--- config.mk ---
export PLATFORM = asap7
export DESIGN_NAME = pal_video_timing_flat
export DESIGN_NICKNAME = d
export VERILOG_FILES = /design/src/rtl/pal_video_timing_if.sv /design/src/rtl/pal_video_timing.sv /design/src/flat_wrapper.sv
export SDC_FILE = /design/constraint.sdc
export NUM_CORES = 1
export LEC_CHECK = 0
export ABC_AREA = 1
export BUFFER_PORTS_ARGS = -buffer_cell BUFx2_ASAP7_75t_R
export CAP_MARGIN = 10
export CELL_PAD_IN_SITES_DETAIL_PLACEMENT = 0
export CELL_PAD_IN_SITES_GLOBAL_PLACEMENT = 1
export CORE_MARGIN = 0.5
export CORE_UTILIZATION = 47
export CORNER = BC
export DETAILED_ROUTE_END_ITERATION = 8
export GPL_ROUTABILITY_DRIVEN = 0
export PLACE_DENSITY_LB_ADDON = 0.2
export SLEW_MARGIN = 20
export SYNTH_ARGS = -nofsm -noshare
export SYNTH_HDL_FRONTEND = slang
export SYNTH_SLANG_ARGS = --single-unit
--- constraint.sdc ---
# times in ps, capacitances in fF
create_clock -name palClock -period 275 [get_ports palClock]
set_clock_uncertainty 5 [all_clocks]
set_input_delay 82.5 -clock palClock [delete_from_list [all_inputs] [get_ports palClock]]
set_output_delay 82.5 -clock palClock [all_outputs]
set_load 5 [all_outputs]
--- src/rtl/pal_video_timing_if.sv ---
// Raster timing bundle between the PAL timing generator and its downstream consumers.
// The consumer drives enable; the generator drives everything else.
interface pal_video_timing_if;
  logic       enable;
  logic [9:0] hPos;
  logic [9:0] vPos;
  logic       blank;
  logic       sync;
  logic       burst;
  logic       field;
  logic       lineStart;
  logic       fieldStart;

  modport master (
    input  enable,
    output hPos, vPos, blank, sync, burst, field, lineStart, fieldStart
  );

  modport slave (
    output enable,
    input  hPos, vPos, blank, sync, burst, field, lineStart, fieldStart
  );
endinterface

--- src/rtl/pal_video_timing.sv ---
// PAL 625/50 interlaced raster timing generator at 13.5 MHz (BT.601 sampling).
// Counter state is decoded combinationally and registered, giving one cycle of output latency.
module pal_video_timing #(
  parameter logic [9:0] H_TOTAL        = 10'd864,
  parameter logic [9:0] H_ACTIVE       = 10'd720,
  parameter logic [9:0] H_ACTIVE_START = 10'd132,
  parameter logic [9:0] H_SYNC         = 10'd64,
  parameter logic [9:0] H_EQ           = 10'd32,
  parameter logic [9:0] H_BROAD        = 10'd368,
  parameter logic [9:0] H_BURST_START  = 10'd76,
  parameter logic [9:0] H_BURST_LEN    = 10'd30
) (
  input  logic                palClock,
  input  logic                reset,
  pal_video_timing_if.master  vt
);

  localparam logic [9:0] H_HALF      = H_TOTAL >> 1;
  localparam logic [9:0] H_BURST_END = H_BURST_START + H_BURST_LEN;
  localparam logic [9:0] LINES       = 10'd625;

  localparam logic [1:0] SYNC_N    = 2'd0;
  localparam logic [1:0] SYNC_E    = 2'd1;
  localparam logic [1:0] SYNC_B    = 2'd2;
  localparam logic [1:0] SYNC_NONE = 2'd3;

  // Sync type of each half-line as {first half, second half}.
  function automatic logic [3:0] line_type(input logic [9:0] ln);
    case (ln)
      10'd1, 10'd2, 10'd314, 10'd315:                          return {SYNC_B, SYNC_B};
      10'd3:                                                   return {SYNC_B, SYNC_E};
      10'd4, 10'd5, 10'd311, 10'd312, 10'd316, 10'd317,
      10'd624, 10'd625:                                        return {SYNC_E, SYNC_E};
      10'd313:                                                 return {SYNC_E, SYNC_B};
      10'd318:                                                 return {SYNC_E, SYNC_NONE};
      10'd623:                                                 return {SYNC_N, SYNC_E};
      default:                                                 return {SYNC_N, SYNC_NONE};
    endcase
  endfunction

  function automatic logic in_pulse(input logic [1:0] kind, input logic [9:0] off);
    case (kind)
      SYNC_N:  return off < H_SYNC;
      SYNC_E:  return off < H_EQ;
      SYNC_B:  return off < H_BROAD;
      default: return 1'b0;
    endcase
  endfunction

  logic [9:0] sample_p0;
  logic [9:0] line_p0;

  logic       second_half;
  logic [9:0] half_off;
  logic [3:0] lt;
  logic [1:0] kind;
  logic       active0;
  logic       active1;
  logic       burst_line;
  logic [9:0] hpos_d;
  logic [9:0] vpos_d;
  logic       blank_d;
  logic       sync_d;
  logic       burst_d;
  logic       field_d;
  logic       line_start_d;
  logic       field_start_d;

  // Stage p0 -> p1: decode the counter state
  always_comb begin
    second_half   = sample_p0 >= H_HALF;
    half_off      = second_half ? sample_p0 - H_HALF : sample_p0;
    lt            = line_type(line_p0);
    kind          = second_half ? lt[1:0] : lt[3:2];
    sync_d        = in_pulse(kind, half_off);

    hpos_d        = (sample_p0 < H_ACTIVE_START) ? sample_p0 + (H_TOTAL - H_ACTIVE_START)
                                                 : sample_p0 - H_ACTIVE_START;
    active0       = (line_p0 >= 10'd23)  && (line_p0 <= 10'd310);
    active1       = (line_p0 >= 10'd335) && (line_p0 <= 10'd622);

    // Interleave the two fields into frame order: field 0 even lines, field 1 odd lines.
    vpos_d        = '0;
    if (active0)
      vpos_d = (line_p0 - 10'd23) << 1;
    else if (active1)
      vpos_d = ((line_p0 - 10'd335) << 1) | 10'd1;

    blank_d       = !((active0 || active1) && (hpos_d < H_ACTIVE));
    burst_line    = ((line_p0 >= 10'd7)   && (line_p0 <= 10'd309)) ||
                    ((line_p0 >= 10'd320) && (line_p0 <= 10'd622));
    burst_d       = burst_line && (sample_p0 >= H_BURST_START) && (sample_p0 < H_BURST_END);
    field_d       = line_p0 >= 10'd313;
    line_start_d  = sample_p0 == '0;
    field_start_d = line_start_d && ((line_p0 == 10'd1) || (line_p0 == 10'd313));
  end

  // Stage p1: registered outputs and counter advance
  always_ff @(posedge palClock) begin
    if (reset || !vt.enable) begin
      sample_p0     <= '0;
      line_p0       <= 10'd1;
      vt.hPos       <= '0;
      vt.vPos       <= '0;
      vt.blank      <= 1'b1;
      vt.sync       <= 1'b0;
      vt.burst      <= 1'b0;
      vt.field      <= 1'b0;
      vt.lineStart  <= 1'b0;
      vt.fieldStart <= 1'b0;
    end else begin
      vt.hPos       <= hpos_d;
      vt.vPos       <= vpos_d;
      vt.blank      <= blank_d;
      vt.sync       <= sync_d;
      vt.burst      <= burst_d;
      vt.field      <= field_d;
      vt.lineStart  <= line_start_d;
      vt.fieldStart <= field_start_d;
      if (sample_p0 == H_TOTAL - 10'd1) begin
        sample_p0 <= '0;
        line_p0   <= (line_p0 == LINES) ? 10'd1 : line_p0 + 10'd1;
      end else begin
        sample_p0 <= sample_p0 + 10'd1;
      end
    end
  end

endmodule

--- src/flat_wrapper.sv ---
// flat-port wrapper written by rule: the top's interface ports become plain ports
module pal_video_timing_flat 
#(
  parameter logic [9:0] H_TOTAL        = 10'd864,
  parameter logic [9:0] H_ACTIVE       = 10'd720,
  parameter logic [9:0] H_ACTIVE_START = 10'd132,
  parameter logic [9:0] H_SYNC         = 10'd64,
  parameter logic [9:0] H_EQ           = 10'd32,
  parameter logic [9:0] H_BROAD        = 10'd368,
  parameter logic [9:0] H_BURST_START  = 10'd76,
  parameter logic [9:0] H_BURST_LEN    = 10'd30
)
  (palClock, reset, vt_enable, vt_hPos, vt_vPos, vt_blank, vt_sync, vt_burst, vt_field, vt_lineStart, vt_fieldStart);
  pal_video_timing_if vt_i ();
  input  logic palClock;
  input  logic reset;
  input wire logic [$bits(vt_i.enable)-1:0] vt_enable;
  output wire logic [$bits(vt_i.hPos)-1:0] vt_hPos;
  output wire logic [$bits(vt_i.vPos)-1:0] vt_vPos;
  output wire logic [$bits(vt_i.blank)-1:0] vt_blank;
  output wire logic [$bits(vt_i.sync)-1:0] vt_sync;
  output wire logic [$bits(vt_i.burst)-1:0] vt_burst;
  output wire logic [$bits(vt_i.field)-1:0] vt_field;
  output wire logic [$bits(vt_i.lineStart)-1:0] vt_lineStart;
  output wire logic [$bits(vt_i.fieldStart)-1:0] vt_fieldStart;
  assign vt_i.enable = vt_enable;
  assign vt_hPos = vt_i.hPos;
  assign vt_vPos = vt_i.vPos;
  assign vt_blank = vt_i.blank;
  assign vt_sync = vt_i.sync;
  assign vt_burst = vt_i.burst;
  assign vt_field = vt_i.field;
  assign vt_lineStart = vt_i.lineStart;
  assign vt_fieldStart = vt_i.fieldStart;
  pal_video_timing #(.H_TOTAL(H_TOTAL), .H_ACTIVE(H_ACTIVE), .H_ACTIVE_START(H_ACTIVE_START), .H_SYNC(H_SYNC), .H_EQ(H_EQ), .H_BROAD(H_BROAD), .H_BURST_START(H_BURST_START), .H_BURST_LEN(H_BURST_LEN)) u_core (.palClock(palClock), .reset(reset), .vt(vt_i));
endmodule
==> impl_summary.txt <==
----------------------------------------------------
[Synthesis]
  Ranking of synthesized cells by area ... DFFHQNx1_ASAP7_75t_R (29%), NAND2x1_ASAP7_75t_R (9.8%), NOR2x1_ASAP7_75t_R (8.9%), OAI21x1_ASAP7_75t_R (6.5%), INVx1_ASAP7_75t_R (6.5%)
  Post-synthesis cell count ... 400
  Number of synthesized register bits ... between 40 and 50
  Seq/Total Area, Yosys ... 0.2893
  Number of unique standard cell types used by synthesis ... 31
  Number of warnings reported in the yosys synthesis log ... 1
  Combined area of all synthesized cells ... 46.36 um2
  Syn_nets ... between 400 and 500
  Cell type with the largest total area after synthesis ... DFFHQNx1_ASAP7_75t_R
  Post-Synthesis Mean Instance Area ... around 0.12 um2
  Top cell type's share of synthesized area ... 0.2893

[Drt]
  Highest metal layer with signal wires ... M5
  Via count ... around 3200
  First DRT Iteration DRCs ... 104
  Antenna violation net count after detailed routing ... 0
  1st-pass router iterations ... 2
  Via density per instance ... approximately 6.2
  DRT M2 WL ... about 370 um
  M4 wire length ... just under 60 um
  DRC ... 0
  Post-DR wirelength/cell ... about 1.6 um
  Routed wl M3 ... between 300 and 400 um
  Post-detailed-routing wire length ... ~800 um

[Clocking]
  Buffer count from post-CTS setup fixing ... 0
  TritonCTS clock tree ... done
  Longest Clk Path Bufs ... 2
  Resized Gates After CTS ... 0
  Number of H-tree levels ... 2
  Clock buffers created by TritonCTS ... 5
  TritonCTS sink count ... between 40 and 50
  Root Buffer Master ... BUFx2_ASAP7_75t_R
  Clock latency on the worst-skew pair ... approximately 43 ps
  Cts-stage hold buffer count ... 0
  Clock transition at path regs ... approximately 31 ps

[Global route]
  Maximum number of pins on one net before global-route repair ... 15
  Number of global-route vias before repair ... about 2800
  First-pass GRT wire length ... roughly 1300 um
  Global router's overall resource usage ... 0.08544
  Final global-route overflow total ... 0

[Timing]
  Final setup TNS ... 0 ps
  Unrepaired setup endpoints after global routing ... false
  Achievable Freq ... 4044 MHz
  Worst rel slew slack ... 0.7910
  Slew of the pin with the lowest slew margin ... approximately 67 ps
  Period utilisation layout ... 0.8992
  Final critical delay including setup and external delays ... about 250 ps
  Final setup vio count ... 0
  Post-layout worst setup margin ... between 20 and 30 ps
  Min Hold Slack ... about 42 ps
  Final-report max-slew violation count ... 0
  Hold violation count in the final report ... 0

[Finish]
  Fill count ... around 540
  Count of nets after finishing ... between 400 and 500
  Area of the multi-input gates ... 28.18 um2
  Signed area change from the synthesized netlist to the final layout ... 10.63%
  Register cell area after layout ... between 10 and 15 um2
  Number of inserted diodes ... 0
  Most common cell after layout, fill and taps aside ... INVx1_ASAP7_75t_R
  Fraction of final layout cells with drive strength greater than 1 ... 0.2563
  Commonest cells after routing, fill and taps aside ... INVx1_ASAP7_75t_R (69), NAND2x1_ASAP7_75t_R (52), NOR2x1_ASAP7_75t_R (47)

[Place]
  Placement-stage worst setup slack ... 30.37 ps
  Buffers on Ports ... 28
  HPWL reported at the end of detailed placement ... between 600 and 700 um

[Die]
  I/O pin count ... 29
  Full die area ... between 100 and 150 um2
  Floorplan row count ... 36
  Die extent in x ... around 11 um
  Placeable core area ... slightly below 100 um2
  Height of the die ... 10.93 um
  Starting utilization of the core area ... 0.4827

[Worst setup path]
  Required @ worst endpoint ... between 300 and 400 ps
  Crit path kind ... reg -> reg
  Element type at the critical path start ... flop
  Arrival time at the worst endpoint ... 277 ps
  Type of destination of the critical path ... flop
  Highest net fanout along the worst path ... 7

[Pwr]
  IR Drop Worst-Case VDD ... between 3 and 4 mV
  Leakage power summed over all cells ... ~0.034 uW
  Power Dens Cells ... 8256 nW/um2

[Outcome]
  Status ... complete, no violations

[Flow run]
  Maxcap violations ... 0

[Hold path]
  Worst hold-check path type ... reg -> reg

----------------------------------------------------
[state kept, by name (all words and copies together), names as in the netlist]
name	count
u_core.vt.lineStart	1
u_core.vt.hPos	10
u_core.vt.burst	1
u_core.vt.field	1
u_core.line_p0	10
u_core.vt.sync	1
u_core.vt.fieldStart	1
u_core.sample_p0	10
u_core.vt.blank	1
u_core.vt.vPos	10
[per-stage QoR]
| stage | util | cell area [um2] | instances | total power (uW) |
|---|---|---|---|---|
| after floorplan | - | 46.36 | 400 | 282.2 |
| after global placement | 0.5260 | 50.52 | 501 | 288.9 |
| after detailed placement | 0.5260 | 50.52 | 501 | 289.0 |
| after CTS | 0.5340 | 51.29 | 509 | 426.7 |
| after global routing | 0.5340 | 51.29 | 509 | 435.5 |
| final | 0.5340 | 51.29 | 509 | 423.5 |
[kinds of logic (layout without fill, tap and decap cells)]
logic type                after synthesis  count (layout)  share of synthesized area
AOI/OAI and AO/OA                      79              79                     0.1921
xor gates and xnor gates               12              12                    0.04151
buffers and inverters                  89             126                     0.1028
DFF                                    46              46                     0.2893
and+or+nand+nor                       174             174                     0.3742
[worst max-delay path: stages (launching register included)]
cell and delay, ps:
DFFHQNx1_ASAP7_75t_R 62, NAND2x1_ASAP7_75t_R 38, NOR3x1_ASAP7_75t_R 36, NAND2x1_ASAP7_75t_R 23
NOR2x1_ASAP7_75t_R 17, NOR3x1_ASAP7_75t_R 16, NOR2x1_ASAP7_75t_R 11, NOR2x1_ASAP7_75t_R 9
NOR2x1_ASAP7_75t_R 9, NOR2x1_ASAP7_75t_R 9
[report_power, final]
part | total, uW | internal, uW | switching, uW
logic | 24.1 | 9.07 | 15.0
clock network | 144 | 57.4 | 87.1
registers | 255 | 253 | 1.69
[cells in the mapped netlist]
library cell and number:
AND2x2_ASAP7_75t_R 19, AND3x1_ASAP7_75t_R 19, AND4x1_ASAP7_75t_R 1, AND5x1_ASAP7_75t_R 2, AO21x1_ASAP7_75t_R 13, AO32x1_ASAP7_75t_R 1
AOI211x1_ASAP7_75t_R 2, AOI21x1_ASAP7_75t_R 24, AOI221x1_ASAP7_75t_R 1, BUFx2_ASAP7_75t_R 7, BUFx3_ASAP7_75t_R 6, BUFx4f_ASAP7_75t_R 2
BUFx6f_ASAP7_75t_R 2, DFFHQNx1_ASAP7_75t_R 46, INVx1_ASAP7_75t_R 69, INVx2_ASAP7_75t_R 2, INVx3_ASAP7_75t_R 1, NAND2x1_ASAP7_75t_R 52
NAND2x2_ASAP7_75t_R 4, NAND3x1_ASAP7_75t_R 11, NOR2x1_ASAP7_75t_R 47, NOR2x2_ASAP7_75t_R 6, NOR3x1_ASAP7_75t_R 9, OA211x2_ASAP7_75t_R 3
OA21x2_ASAP7_75t_R 9, OAI21x1_ASAP7_75t_R 26, OR2x2_ASAP7_75t_R 2, OR3x1_ASAP7_75t_R 1, OR4x1_ASAP7_75t_R 1, XNOR2x2_ASAP7_75t_R 1
XOR2x2_ASAP7_75t_R 11
[per-layer routing]
metal,GRT usage,vias up
M4,0.02998,22
M7,0,-
M3,0.1515,135
M6,0,0
M2,0.2175,1694
M5,0.02034,0
M1,-,1320
[final timing paths]
path                            depth (start not counted)  slack (ps)                             end                           start
worst max-delay path                                    9          28       u_core.vt.sync$_SDFF_PP0_  u_core.line_p0[6]$_SDFFE_PP0P_
worst min-delay path                                    1          42  u_core.line_p0[0]$_SDFFE_PP1P_  u_core.line_p0[0]$_SDFFE_PP1P_
worst max register to register                          9          28       u_core.vt.sync$_SDFF_PP0_  u_core.line_p0[6]$_SDFFE_PP0P_
worst min register to register                          1          42  u_core.line_p0[0]$_SDFFE_PP1P_  u_core.line_p0[0]$_SDFFE_PP1P_
[final cells by class]
| type | instances | share of cell area |
|---|---|---|
| clock buffers | 7 | 0.01308 |
| flip-flops and latches | 46 | 0.2615 |
| well taps | 72 | 0.04093 |
| repair buffers | 46 | 0.07049 |
| inverters | 72 | 0.06254 |
| multi-input cells | 265 | 0.5495 |
| clock inverters | 1 | 0.001990 |
Power figures use the tool's default switching activity.
